### src/rtl/dff_pipe_bank.sv
// Elastic register pipeline: carries WIDTH-bit data plus an OR-reduce flag
// through DEPTH stages under valid/ready flow control, and counts completed
// output transfers in a saturating counter. Intended as a scan/state-capture
// fixture, so every state element is a plain async-reset flop, optionally
// enable-gated.
//
// Ports:
//   clk        clock, all flops rising-edge
//   rst        asynchronous, active-high reset
//   clear      synchronous flush of pipeline and counter (highest priority)
//   in_valid   upstream data valid
//   in_ready   pipeline can accept in_data this cycle
//   in_data    upstream data
//   out_valid  last stage holds valid data
//   out_ready  downstream accepts out_data this cycle
//   out_data   last-stage data
//   out_flag   |data as captured at stage 0, travels with the data
//   count      number of output transfers, saturating at all-ones
module dff_pipe_bank #(
  parameter int unsigned WIDTH = 8,
  parameter int unsigned DEPTH = 3,
  parameter int unsigned CNT_W = 16
) (
  input  logic             clk,
  input  logic             rst,
  input  logic             clear,
  input  logic             in_valid,
  output logic             in_ready,
  input  logic [WIDTH-1:0] in_data,
  output logic             out_valid,
  input  logic             out_ready,
  output logic [WIDTH-1:0] out_data,
  output logic             out_flag,
  output logic [CNT_W-1:0] count
);

  logic [DEPTH-1:0] valid_q, valid_d;
  logic [DEPTH-1:0] flag_q, flag_d;
  logic [WIDTH-1:0] data_q [DEPTH];
  logic [WIDTH-1:0] data_d [DEPTH];
  logic [CNT_W-1:0] cnt_q, cnt_d;
  logic [DEPTH-1:0] adv;
  logic             hole;
  logic             out_hs;

  // adv[k] is true when stage k can take new contents this cycle: the sink
  // is ready, or some stage at or downstream of k is empty (bubble collapse).
  // Computed as a downstream scan rather than adv[k+1] to keep the vector
  // free of self-dependence.
  always_comb begin
    hole = 1'b0;
    adv  = '0;
    for (int k = int'(DEPTH) - 1; k >= 0; k--) begin
      hole   = hole | ~valid_q[k];
      adv[k] = hole | out_ready;
    end
  end

  assign in_ready  = adv[0] & ~clear;
  assign out_valid = valid_q[DEPTH-1];
  assign out_data  = data_q[DEPTH-1];
  assign out_flag  = flag_q[DEPTH-1];
  assign count     = cnt_q;
  assign out_hs    = out_valid & out_ready;

  always_comb begin
    valid_d = valid_q;
    flag_d  = flag_q;
    data_d  = data_q;
    cnt_d   = cnt_q;
    if (clear) begin
      valid_d = '0;
      flag_d  = '0;
      cnt_d   = '0;
      for (int k = 0; k < int'(DEPTH); k++) begin
        data_d[k] = '0;
      end
    end else begin
      // Stage 0 takes the input; payload flops only load on a real word.
      if (adv[0]) begin
        valid_d[0] = in_valid & in_ready;
        if (in_valid) begin
          data_d[0] = in_data;
          flag_d[0] = |in_data;
        end
      end
      for (int k = 1; k < int'(DEPTH); k++) begin
        if (adv[k]) begin
          valid_d[k] = valid_q[k-1];
          if (valid_q[k-1]) begin
            data_d[k] = data_q[k-1];
            flag_d[k] = flag_q[k-1];
          end
        end
      end
      if (out_hs && (cnt_q != {CNT_W{1'b1}})) begin
        cnt_d = cnt_q + 1'b1;
      end
    end
  end

  always_ff @(posedge clk or posedge rst) begin
    if (rst) begin
      valid_q <= '0;
      flag_q  <= '0;
      cnt_q   <= '0;
      for (int k = 0; k < int'(DEPTH); k++) begin
        data_q[k] <= '0;
      end
    end else begin
      valid_q <= valid_d;
      flag_q  <= flag_d;
      cnt_q   <= cnt_d;
      for (int k = 0; k < int'(DEPTH); k++) begin
        data_q[k] <= data_d[k];
      end
    end
  end

endmodule

### config.mk
export PLATFORM = ihp-sg13g2
export DESIGN_NAME = dff_pipe_bank
export DESIGN_NICKNAME = d
export VERILOG_FILES = /design/src/rtl/dff_pipe_bank.sv
export SDC_FILE = /design/constraint.sdc
export NUM_CORES = 1
export LEC_CHECK = 0
export ABC_AREA = 1
export BUFFER_PORTS_ARGS = -buffer_cell sg13g2_buf_2
export CAP_MARGIN = 25
export CELL_PAD_IN_SITES_DETAIL_PLACEMENT = 0
export CELL_PAD_IN_SITES_GLOBAL_PLACEMENT = 1
export CORE_UTILIZATION = 45
export CTS_BUF_LIST = sg13g2_buf_8 sg13g2_buf_16
export DETAILED_ROUTE_END_ITERATION = 8
export HOLD_SLACK_MARGIN = 0.05
export PLACE_DENSITY_LB_ADDON = 0.1
export SETUP_SLACK_MARGIN = 0.02
export SKIP_CTS_REPAIR_TIMING = 1
export SYNTH_ARGS = -nofsm -noshare
export SYNTH_HDL_FRONTEND = slang
export SYNTH_SLANG_ARGS = --single-unit
### constraint.sdc
create_clock -name clk -period 2.6 [get_ports clk]
set_input_delay 0.39 -clock clk [delete_from_list [all_inputs] [get_ports clk]]
set_output_delay 0.39 -clock clk [all_outputs]
set_load 0.05 [all_outputs]
**Word level (Yosys, flattened, before mapping)**

Index checks and enable logic that the tools add are counted.
Widths: inputs -> output; s select.

- Register bits: 46
- Input bits: 13
- Output and inout port bits: 27
- Word-level logic and storage cells: 56

- Add/sub/neg operators: 1
- Equality and inequality tests: 1
- Multiplexer cells: 20
- Bitwise gates (word level): 12
- Reductions and logical operators: 12

Operators by type and width:

| cell | number |
|---|---|
| $mux 8 | 6 |
| $mux 16 | 2 |
| $mux 24 | 1 |
| $add 16x1->16 const B | 1 |
| $ne 16x16->1 const B | 1 |
| $reduce_bool 2->1 | 7 |
| $mux 1 | 9 |
| $reduce_or 8->1 | 1 |
| $mux 3 | 2 |
| $reduce_and 2->1 | 3 |
| $or 1x1->1 | 5 |
| $not 1->1 | 4 |
| $and 1x1->1 | 3 |
| $logic_and 1x1->1 | 1 |

**Longest topological paths before layout**

Gate-level depths: netlist of the first run.

- Depth in word-level cells: 8
- Depth in mapped cells: 12
- Gate-level depth less buffers: 11

**Least setup slack after synthesis of the first run**

Ideal clock, no wire load.

- Path kind: register to register
- Start point: register cnt_q[0], in the netlist count[0]
- End point: register cnt_q[6], in the netlist count[6]
- Setup time: 119 ps
- Data arrival time: 1694 ps
- Data required time: 2481 ps
- Path slack: 788 ps
- Cell stages (with the launch flop): 13
- Buffers on the path: 2
- Period minus slack after synthesis: 1812 ps
- Cells stage by stage: dfrbpq_1 nand2_2 nor3_2 nand4_1 nor3_2 nand4_1 nor3_2 nand3_1 buf_4 nand2_2 buf_8 nand3_1 nand2_1

- Word-level cells in the longest chain between the ends: 3
- Elaborated cells between the ends (all ways): 6
- Those cells by class: add/sub (1); eq/ne (1); mux (2); reduce/logical (2)

Ends and longest elaborated chain:

| element | line | RTL |
|---|---|---|
| start: declaration | 41 | `logic [CNT_W-1:0] cnt_q, cnt_d;` |
| start signal: assignment | 113 | `cnt_q <= cnt_d;` |
| $add 16x1->16 or $ne 16x16->1 (tied branches) | 97, 96 |  |
| $mux 16 or $logic_and 1x1->1 (tied branches) | 96 | `if (out_hs && (cnt_q != {CNT_W{1'b1}})) begin` |
| $mux 16 or $reduce_bool 2->1 (tied branches) | -- |  |

Several ways; a longest one is shown, not always the timed one. The select of a mux whose other input is x is not followed.
A chain may end at the register's enable or synchronous reset.

**Final worst setup path of the first run**

- Start point: register cnt_q[0], in the netlist count[0]
- End point: register cnt_q[9], in the netlist count[9]

Same word-level chain as after synthesis.

==> reports/results.txt, run 1 <==
Slew @ Worst Pin - 0.281 ns
Endpoints failing setup - 0
Via count - 1758
Slowest stage delay, CP - 0.30 ns
Io pins - 40
XOR/XNOR Fraction of Synth Area - 0.0181
Share of cells above drive strength 1 - 0.167
Most frequent cell after synthesis - nand2_1
Total CTS buffers - 9
Synth Register Bits - 46
Final Hold Viols - 0
Vias/cell - 5.55
Main combinational cell family by area after synthesis - simple AND/OR/NAND/NOR gates
Max-fanout violation count - 0
Mux share of post-synthesis cell area - 0
Area leader, netlist - dfrbpq_1
Initial DRC Count - 99
Synth warn - 1
Final total power - 1.46 mW
Worst Hold Depth - 2
CTS max path bufs - 2
Crit path depth - 11
Clock Sinks - 46
Avg Synthesized Cell Area - 15.3 µm²
Worst endpoint required time - 2.66 ns
H-tree depth - 3
Syn nets - 276
Crit start category - flop
Metal2 wire length - 3260 µm
Vias in the first global route - 1850
CP most frequent cell - nor3_2
Root Buffer - buf_8
Initial antenna violation count - 0
Hold Worst Slack - 0.287 ns
Antenna Cells - 0
Grt ovf - 0
Area of the mapped netlist - 0.00402 mm²
Total core area - 0.00853 mm²
Gr usage total - 0.0578
Largest net degree at the start of global routing - 9
R2R depth - 11
Final period util - 0.779
Max FO, Critical Path - 7
Metal3 wire len - 3260 µm
Slack of the critical path - 0.574 ns
Hold Path Class - flop to flop
PD cells - 319 mW/mm²
Synth cell types - 21
Compound-Gate Fraction of Synth Area - 0.0880
First-pass GRT wire length - 10500 µm
Die ar. - 0.0168 mm²
Post-synth top area share - 0.561
Pins over their slew limit - 0
Drt drc - 0
Die width - 130 µm
Antenna viol nets, final - 0
Status - completed
Setup TNS - 0 ns
Worst path top cell family by delay - simple AND/OR/NAND/NOR gates
Synth top area cells - dfrbpq_1 (56%), nand2_1 (10%), o21ai_1 (6.5%), inv_1 (5.7%), nand4_1 (3.5%)
Clk_skew - 0.00513 ns
Global placement routability congestion - 0.485
Metal4 WL - 39 µm
CP max stage cell - nand4_1
Lkg Pwr - 262 nW
Area Overhead vs Synth - 14.3%
Nets@finish - 330
Rel. slew slack - 0.888
Port Buffers - 39
CTS tree - done
Peak VDD IR - 1.97 mV
FMAX - 494 MHz
Clk Latency, worst-skew pair - 0.17 ns
DP Wirelength - 5020 µm
Die span in y - 130 µm
Post-synth top cells - nand2_1 (57), dfrbpq_1 (46), inv_1 (42), o21ai_1 (29), nand3_1 (15)
Crit path kind - flop to flop
RSZ-0062 raised after global routing - no
CP arrival - 2.08 ns
Final min period - 2.03 ns
Prevailing post-synth register cell - dfrbpq_1
Initial core utilization - 0.471
CP Buf/Inv Count - 1
Total wire length - 6550 µm
Average wire per standard cell - 20.7 µm
# Taps - 0
DP Worst Slack - 0.584 ns
Core Rows - 24
Max_cap viols - 0
Seq/Total Area, Yosys - 0.561
CP endpoint kind - flop
First-pass DRT Iterations - 4
Area share of and/or/nand/nor cells after synthesis - 0.236
Crit-path cells - nand2_2 > nor3_2 > nand4_1 > nor3_2 > nand4_1 > nor3_2 > nand3_1 > nand2_2 > buf_1 > nand3_1 > nand2_1
Clk slew on worst S/H paths - 0.03 ns
Mapped Cells - 263
## cell families after synthesis
logic type	after synthesis
and+or+nand+nor	113
DFF	46
xor gates and xnor gates	5
buffers and inverters	60
AOI/OAI and AO/OA	39
## placed cells by master (no fill, tap or decap)
cell,n
nor3_1,4
nand4_1,13
buf_1,22
a21oi_1,10
dfrbpq_1,46
xor2_1,1
o21ai_1,29
nor2_1,14
nor4_1,1
buf_2,39
nand2b_1,1
nand2_2,2
nand3_1,15
xnor2_1,4
inv_1,44
and2_1,1
nor2b_1,2
nand2_1,57
nor3_2,3
buf_8,9
## cell type report
| cell class | count | area (µm²) |
|---|---|---|
| clock inverter | 2 | 10.9 |
| inverter | 42 | 229 |
| clock buffer | 9 | 212 |
| sequential | 46 | 2250 |
| fill | 513 | 3940 |
| timing repair buffer | 61 | 513 |
| multi-input combinational | 157 | 1370 |
## worst min-delay path, delay by kind of cell (launching register included)
family          cells  cell delay, ns
compound gates      1            0.04
flops               1            0.17
simple gates        1            0.04
## registers in the layout (all words and copies together) (netlist names)
name,count
count,16
data_q,16
flag_q,3
out_data,8
valid_q,3
## routing by layer
metal / vias to the layer above / part of all wire / global-route usage
Metal3: 8 / 0.50 / 0.102
Metal1: 980 / - / -
Metal2: 770 / 0.50 / 0.132
Metal4: 0 / 0.0060 / 0
Metal5: - / 0 / 0
## report_power, final
part | internal [mW] | total (mW) | switching [mW]
combinational | 0.0169 | 0.0551 | 0.0382
sequential | 0.975 | 0.980 | 0.00489
clock | 0.256 | 0.429 | 0.172
## worst paths after layout
kind	start	slack [ns]	end
worst max-delay path	count[0]	0.57	count[9]
worst min-delay path	data_q[10]	0.29	data_q[10]
worst max register to register	count[0]	0.57	count[9]
worst min register to register	data_q[10]	0.29	data_q[10]
max in group asynchronous	rst	1.44	out_data[1]
min in group asynchronous	rst	0.51	count[12]
## metrics by stage
step	instance area, µm²	util	instances
6_report	4590	0.538	317
5_1_grt	4590	0.538	317
4_1_cts	4590	0.538	317
3_5_place_dp	4370	0.512	306
3_3_place_gp	4370	0.512	306
2_1_floorplan	4020	-	263
No activity file was read; power rests on OpenSTA's default activity.
==> run 2: changes to the inputs <==
--- a/config.mk
+++ b/config.mk
@@ -10,7 +10,7 @@
 export CAP_MARGIN = 25
 export CELL_PAD_IN_SITES_DETAIL_PLACEMENT = 0
 export CELL_PAD_IN_SITES_GLOBAL_PLACEMENT = 1
-export CORE_UTILIZATION = 45
+export CORE_UTILIZATION = 39
 export CTS_BUF_LIST = sg13g2_buf_8 sg13g2_buf_16
 export DETAILED_ROUTE_END_ITERATION = 8
 export HOLD_SLACK_MARGIN = 0.05
==> constraint.sdc (replaced) <==
create_clock -name clk -period 1.6 [get_ports clk]
set_input_delay 0.24 -clock clk [delete_from_list [all_inputs] [get_ports clk]]
set_output_delay 0.24 -clock clk [all_outputs]
set_load 0.05 [all_outputs]
==> reports/results.txt, run 2 (same netlist as run 1, synthesis figures left out) <==
Crit path kind - flop to flop
DP Wirelength - 5130 µm (+2.3%)
Initial antenna violation count - 0 (unchanged)
FMAX - 651 MHz (+32%)
Placed insts - 311 (+1.6%)
Worst endpoint required time - 1.65 ns (-1.01 ns)
Die ar. - 0.0186 mm² (+11%)
Final Hold Viols - 0 (unchanged)
Port Buffers - 39 (unchanged)
Most frequent cells in the layout - nand2_1 (56), inv_1 (49), buf_2 (43)
Max-fanout violation count - 0 (unchanged)
Lkg Pwr - 340 nW (+29%)
Die width - 137 µm (+5.4%)
Core Util, Final - 0.481 (-0.0569)
Hold path start - in_data[3]
Worst reg2reg endpoint - count[1]
Clock share of power - 0.299 (+0.006)
Pins over their slew limit - 0 (unchanged)
Area Overhead vs Synth - 18.6%
Comb pwr share - 0.039 (about the same)
Switching part of the total - 0.152 (+0.00467)
Internal Power - 2.04 mW (+64%)
Clk slew on worst S/H paths - 0.03 ns (about the same)
First-pass GRT wire length - 11000 µm (+4.4%)
Seq pwr share - 0.662 (-0.007)
PD cells - 505 mW/mm² (+58%)
Nets@finish - 340 (+3.0%)
CP arrival - 1.59 ns (-0.49 ns)
Via count - 1793 (+2.0%)
Clk_skew - 0.00410 ns (-0.00103 ns)
Root Buffer - buf_8
Post-route cell area - 0.00477 mm² (+3.8%)
Slowest stage delay, CP - 0.20 ns (-0.10 ns)
CP max stage cell - dfrbpq_2
Endpoints failing setup - 0 (unchanged)
CTS max path bufs - 2 (unchanged)
Share of cells above drive strength 1 - 0.199 (+0.0316)
CP endpoint kind - flop
Flop-to-flop setup slack - 0.06 ns (-0.51 ns)
Peak VDD IR - 3.43 mV (+74%)
R2r startpoint - count[0]
Total wire length - 6820 µm (+4.2%)
Global placement routability congestion - 0.484 (-0.19%)
Crit-path cells - nand2_2 > nor3_2 > nand4_1 > nor3_2 > nand4_1 > nor3_2 > nand3_1 > buf_4 > buf_8 > nand3_1 > nand2_1 > nor2_1
Io pins - 40 (unchanged)
Initial DRC Count - 107 (+8.1%)
Status - completed
Non-Filler Instances - 332 (+4.7%)
Dpl cell area - 0.00443 mm² (+1.5%)
Antenna Cells - 0 (unchanged)
Core Rows - 26 (+8.3%)
Initial core utilization - 0.406 (-0.0652)
Slew @ Worst Pin - 0.242 ns (-0.0390 ns)
Setup TNS - 0 ns (unchanged)
Final period util - 0.961 (+0.181)
Switching Power - 365 µW (+70%)
Fillers - 613 (+19%)
Total core area - 0.00991 mm² (+16%)
Vias/cell - 5.40 (-2.6%)
Largest net degree at the start of global routing - 9 (unchanged)
Final min period - 1.54 ns (-0.489 ns)
Crit start category - flop
First-pass DRT Iterations - 4 (unchanged)
Clk Latency, worst-skew pair - 0.17 ns (about the same)
Average wire per standard cell - 20.6 µm (-0.54%)
CTS tree - done
Max_cap viols - 0 (unchanged)
Commonest non-fill, non-tap cell in the layout - nand2_1
RSZ-0062 raised after global routing - yes
CP most frequent cell - nor3_2
Worst Setup SP - count[0]
Total CTS buffers - 9 (unchanged)
Rel. slew slack - 0.903 (+0.0156)
Die span in y - 137 µm (+5.4%)
Clock Sinks - 46 (unchanged)
Max FO, Critical Path - 6 (-1)
Final total power - 2.41 mW (+64%)
Hold EP - data_q[19]
# Taps - 0 (unchanged)
Gr usage total - 0.0540 (-0.00381)
Drt drc - 0 (unchanged)
Worst Hold Depth - 3 (+1)
Grt ovf - 0 (unchanged)
H-tree depth - 3 (unchanged)
Hold Path Class - input port to flop
Antenna viol nets, final - 0 (unchanged)
R2R depth - 12 (+1)
Vias in the first global route - 1970 (+6.5%)
run 2: cell types whose count changed in the layout (fill, tap and decap cells not counted), moves of 2 or more:
| cell | change |
|---|---|
| inv_1 | +5 |
| buf_2 | +4 |
| dfrbpq_1 | -4 |
| dfrbpq_2 | +4 |
| buf_8 | +3 |
| buf_1 | +2 |
run 2: per-layer routing:
metal   vias to the layer above  wire length [µm]  global-route usage
Metal2                      778              3280               0.119
Metal5                        -                 0                   0
Metal1                     1002                 -                   -
Metal3                       13              3490              0.0987
Metal4                        0                61                   0
run 2: worst max path at each step:
stage	slack, ns	endpoint
detailed placement	0.02	count[8]
floorplan	-0.11	count[6]
CTS	0.005	count[7]
global route	-0.06	count[1]
global placement	0.08	count[7]
finish	0.06	count[1]
run 2: cell type report:
class                           instances  area, µm²  share of cell area
Sequential cell                        46       2260               0.474
Multi-Input combinational cell        157       1380               0.289
Timing Repair Buffer                   71        650               0.136
Inverter                               42        229              0.0480
Clock buffer                            9        212              0.0445
Clock inverter                          7       38.1             0.00799
run 2: power groups by stage:
| stage | Combinational (mW) | Clock, mW | Sequential (mW) |
|---|---|---|---|
| floorplan | 0.0547 | 0 | 1.61 |
| global placement | 0.0939 | 0 | 1.61 |
| detailed placement | 0.0933 | 0 | 1.61 |
| CTS | 0.0935 | 0.749 | 1.59 |
| global route | 0.105 | 0.795 | 1.59 |
| finish | 0.0942 | 0.720 | 1.59 |
run 2: per-stage QoR:
step | hold WS, ns | setup slack (ns)
floorplan | 0.266 | -0.114
global placement | 0.278 | 0.0799
detailed placement | 0.281 | 0.0204
CTS | 0.247 | 0.00475
global route | 0.251 | -0.0617
finish | 0.258 | 0.0632
run 2: critical path, delay by kind of cell, from the launching register on:
| family | cells | cell delay [ns] |
|---|---|---|
| buf+inv | 2 | 0.21 |
| simple gates | 10 | 1.03 |
| flops | 1 | 0.20 |
==> run 3: changes to the inputs <==
--- a/config.mk
+++ b/config.mk
@@ -5,12 +5,11 @@
 export SDC_FILE = /design/constraint.sdc
 export NUM_CORES = 1
 export LEC_CHECK = 0
-export ABC_AREA = 1
 export BUFFER_PORTS_ARGS = -buffer_cell sg13g2_buf_2
 export CAP_MARGIN = 25
 export CELL_PAD_IN_SITES_DETAIL_PLACEMENT = 0
 export CELL_PAD_IN_SITES_GLOBAL_PLACEMENT = 1
-export CORE_UTILIZATION = 39
+export CORE_UTILIZATION = 40
 export CTS_BUF_LIST = sg13g2_buf_8 sg13g2_buf_16
 export DETAILED_ROUTE_END_ITERATION = 8
 export HOLD_SLACK_MARGIN = 0.05
==> reports/results.txt, run 3 <==
Antenna viol nets, final - 0 (unchanged)
CP Buf/Inv Count - 0 (-2)
Rel. slew slack - 0.873 (-0.0302)
Flop-to-flop setup slack - 0.32 ns (+0.26 ns)
Clk Latency, worst-skew pair - 0.17 ns (about the same)
Nets@finish - 305 (-10%)
Post-route cell area - 0.00451 mm² (-5.3%)
Prevailing post-synth register cell - dfrbpq_1
Total core area - 0.00930 mm² (-6.1%)
Total wire length - 6570 µm (-3.7%)
Pins over their slew limit - 0 (unchanged)
Initial antenna violation count - 0 (unchanged)
Port Buffers - 39 (unchanged)
Slowest stage delay, CP - 0.33 ns (+0.13 ns)
Endpoints failing setup - 0 (unchanged)
Initial core utilization - 0.421 (+0.0158)
CP max stage cell - nor4_2
Die ar. - 0.0180 mm² (-3.7%)
Most frequent cell after synthesis - dfrbpq_1
Seq/Total Area, Yosys - 0.575 (+0.0143)
Synth cell types - 23 (+9.5%)
Most frequent cells in the layout - dfrbpq_1 (46), buf_2 (39), nand2_1 (32)
Avg Synthesized Cell Area - 16.4 µm² (+7.3%)
CTS tree - done
Area leader, netlist - dfrbpq_1
Max FO, Critical Path - 6 (unchanged)
Hold EP - valid_q[1]
RSZ-0062 raised after global routing - no
Die span in y - 134 µm (-1.8%)
Setup TNS - 0 ns (unchanged)
Max_cap viols - 0 (unchanged)
Crit path depth - 4 (-8)
CP endpoint kind - flop
Total CTS buffers - 9 (unchanged)
Max-fanout violation count - 0 (unchanged)
Post-synth top area share - 0.575 (+0.0143)
Post-synth top cells - dfrbpq_1 (46), nand2_1 (32), inv_1 (24), o21ai_1 (23), a21oi_1 (20)
Crit-path cells - nand4_1 > nor4_2 > nand3b_1 > a21oi_1
First-pass DRT Iterations - 4 (unchanged)
Via count - 1684 (-6.1%)
Area of the mapped netlist - 0.00392 mm² (-2.5%)
Vias/cell - 5.77 (+6.8%)
Synth Register Bits - 46 (unchanged)
Synth warn - 1 (unchanged)
First-pass GRT wire length - 10600 µm (-3.9%)
Worst reg2reg endpoint - count[0]
FMAX - 780 MHz (+20%)
Syn nets - 252 (-8.7%)
Initial DRC Count - 72 (-33%)
Synth top area cells - dfrbpq_1 (58%), nand2_1 (5.9%), o21ai_1 (5.3%), a21oi_1 (4.6%), nand3_1 (3.7%)
Final total power - 2.39 mW (-0.86%)
Crit path kind - flop to flop
CP arrival - 1.33 ns (-0.26 ns)
Global placement routability congestion - 0.474 (-2.0%)
Io pins - 40 (unchanged)
Clk slew on worst S/H paths - 0.03 ns (about the same)
Final Hold Viols - 0 (unchanged)
Slack of the critical path - 0.319 ns (+0.255 ns)
Status - completed
# Taps - 0 (unchanged)
Average wire per standard cell - 22.5 µm (+9.5%)
Slew @ Worst Pin - 0.318 ns (+0.0757 ns)
Lkg Pwr - 317 nW (-6.6%)
Core Rows - 25 (-3.8%)
Dpl cell area - 0.00429 mm² (-3.2%)
Mapped Cells - 239 (-9.1%)
Largest net degree at the start of global routing - 9 (unchanged)
R2r startpoint - count[5]
Worst path top cell family by delay - simple AND/OR/NAND/NOR gates
CTS max path bufs - 2 (unchanged)
DP Worst Slack - 0.289 ns (+0.269 ns)
Antenna Cells - 0 (unchanged)
Hold path start - clear
Clock Sinks - 46 (unchanged)
DP Wirelength - 4980 µm (-3.0%)
Worst Hold Depth - 2 (-1)
Peak VDD IR - 3.68 mV (+7.3%)
Share of cells above drive strength 1 - 0.171 (-0.0276)
R2R depth - 4 (-8)
Area Overhead vs Synth - 15.2%
H-tree depth - 3 (unchanged)
Clk_skew - 0.00429 ns (+0.000189 ns)
Commonest non-fill, non-tap cell in the layout - dfrbpq_1
Worst endpoint required time - 1.64 ns (about the same)
Die width - 134 µm (-1.8%)
Gr usage total - 0.0532 (-0.000703)
PD cells - 529 mW/mm² (+4.7%)
Final period util - 0.801 (-0.160)
Final min period - 1.28 ns (-0.255 ns)
Root Buffer - buf_8
Drt drc - 0 (unchanged)
Hold Path Class - input port to flop
Grt ovf - 0 (unchanged)
Vias in the first global route - 1813 (-8.0%)
Crit start category - flop
[run 3: cell count changes in the layout (fill, tap and decap cells not counted), moves of 5 or more]
cell / delta
a21oi_1: +10
nand2_1: -24
o21ai_1: -6
nand4_1: -9
buf_1: -5
inv_1: -23
[run 3: routing by layer]
metal   GRT usage  vias up  routed length, µm
Metal2      0.121      744               3250
Metal1          -      936                  -
Metal3     0.0945        4               3290
Metal4          0        0                 28
Metal5          0        -                  0
[run 3: area by class of cell]
| class | instances | area [µm²] |
|---|---|---|
| fill | 549 | 4780 |
| multi-input combinational | 153 | 1420 |
| clock inverter | 2 | 10.9 |
| timing repair buffer | 58 | 492 |
| inverter | 24 | 131 |
| sequential | 46 | 2250 |
| clock buffer | 9 | 212 |
[run 3: cell families after synthesis]
kind of cell | after synthesis | synth area share
AO/OA/AOI/OAI | 45 | 0.106
buffers and inverters | 40 | 0.0639
AND/OR/NAND/NOR | 104 | 0.237
multiplexers | 4 | 0.0185
flip-flops | 46 | 0.575
[run 3: worst register-to-register path, stage by stage, from the launching register on]
cell and delay (ns):
dfrbpq_1 0.22, nand4_1 0.26, nor4_2 0.33, nand3b_1 0.22, a21oi_1 0.11
[run 3: worst max path at each step]
stage | slack, ns | endpoint | startpoint
after floorplan | 0.31 | count[14] | count[6]
after global placement | 0.31 | count[14] | out_ready
after detailed placement | 0.29 | count[14] | out_ready
after CTS | 0.31 | count[0] | count[5]
after global routing | 0.17 | count[1] | count[5]
final | 0.32 | count[0] | count[5]
[run 3: where the power goes]
| part | switching [mW] | internal (mW) | total (mW) |
|---|---|---|---|
| logic | 0.0596 | 0.0274 | 0.0870 |
| clock network | 0.289 | 0.417 | 0.707 |
| registers | 0.00905 | 1.58 | 1.59 |
| total | 0.358 | 2.03 | 2.39 |
[run 3: through the flow]
step,std cells,hold slack [ns],utilization
2_1_floorplan,239,0.263,-
3_3_place_gp,281,0.272,0.461
3_5_place_dp,281,0.277,0.461
4_1_cts,292,0.203,0.485
5_1_grt,292,0.206,0.485
6_report,292,0.212,0.485
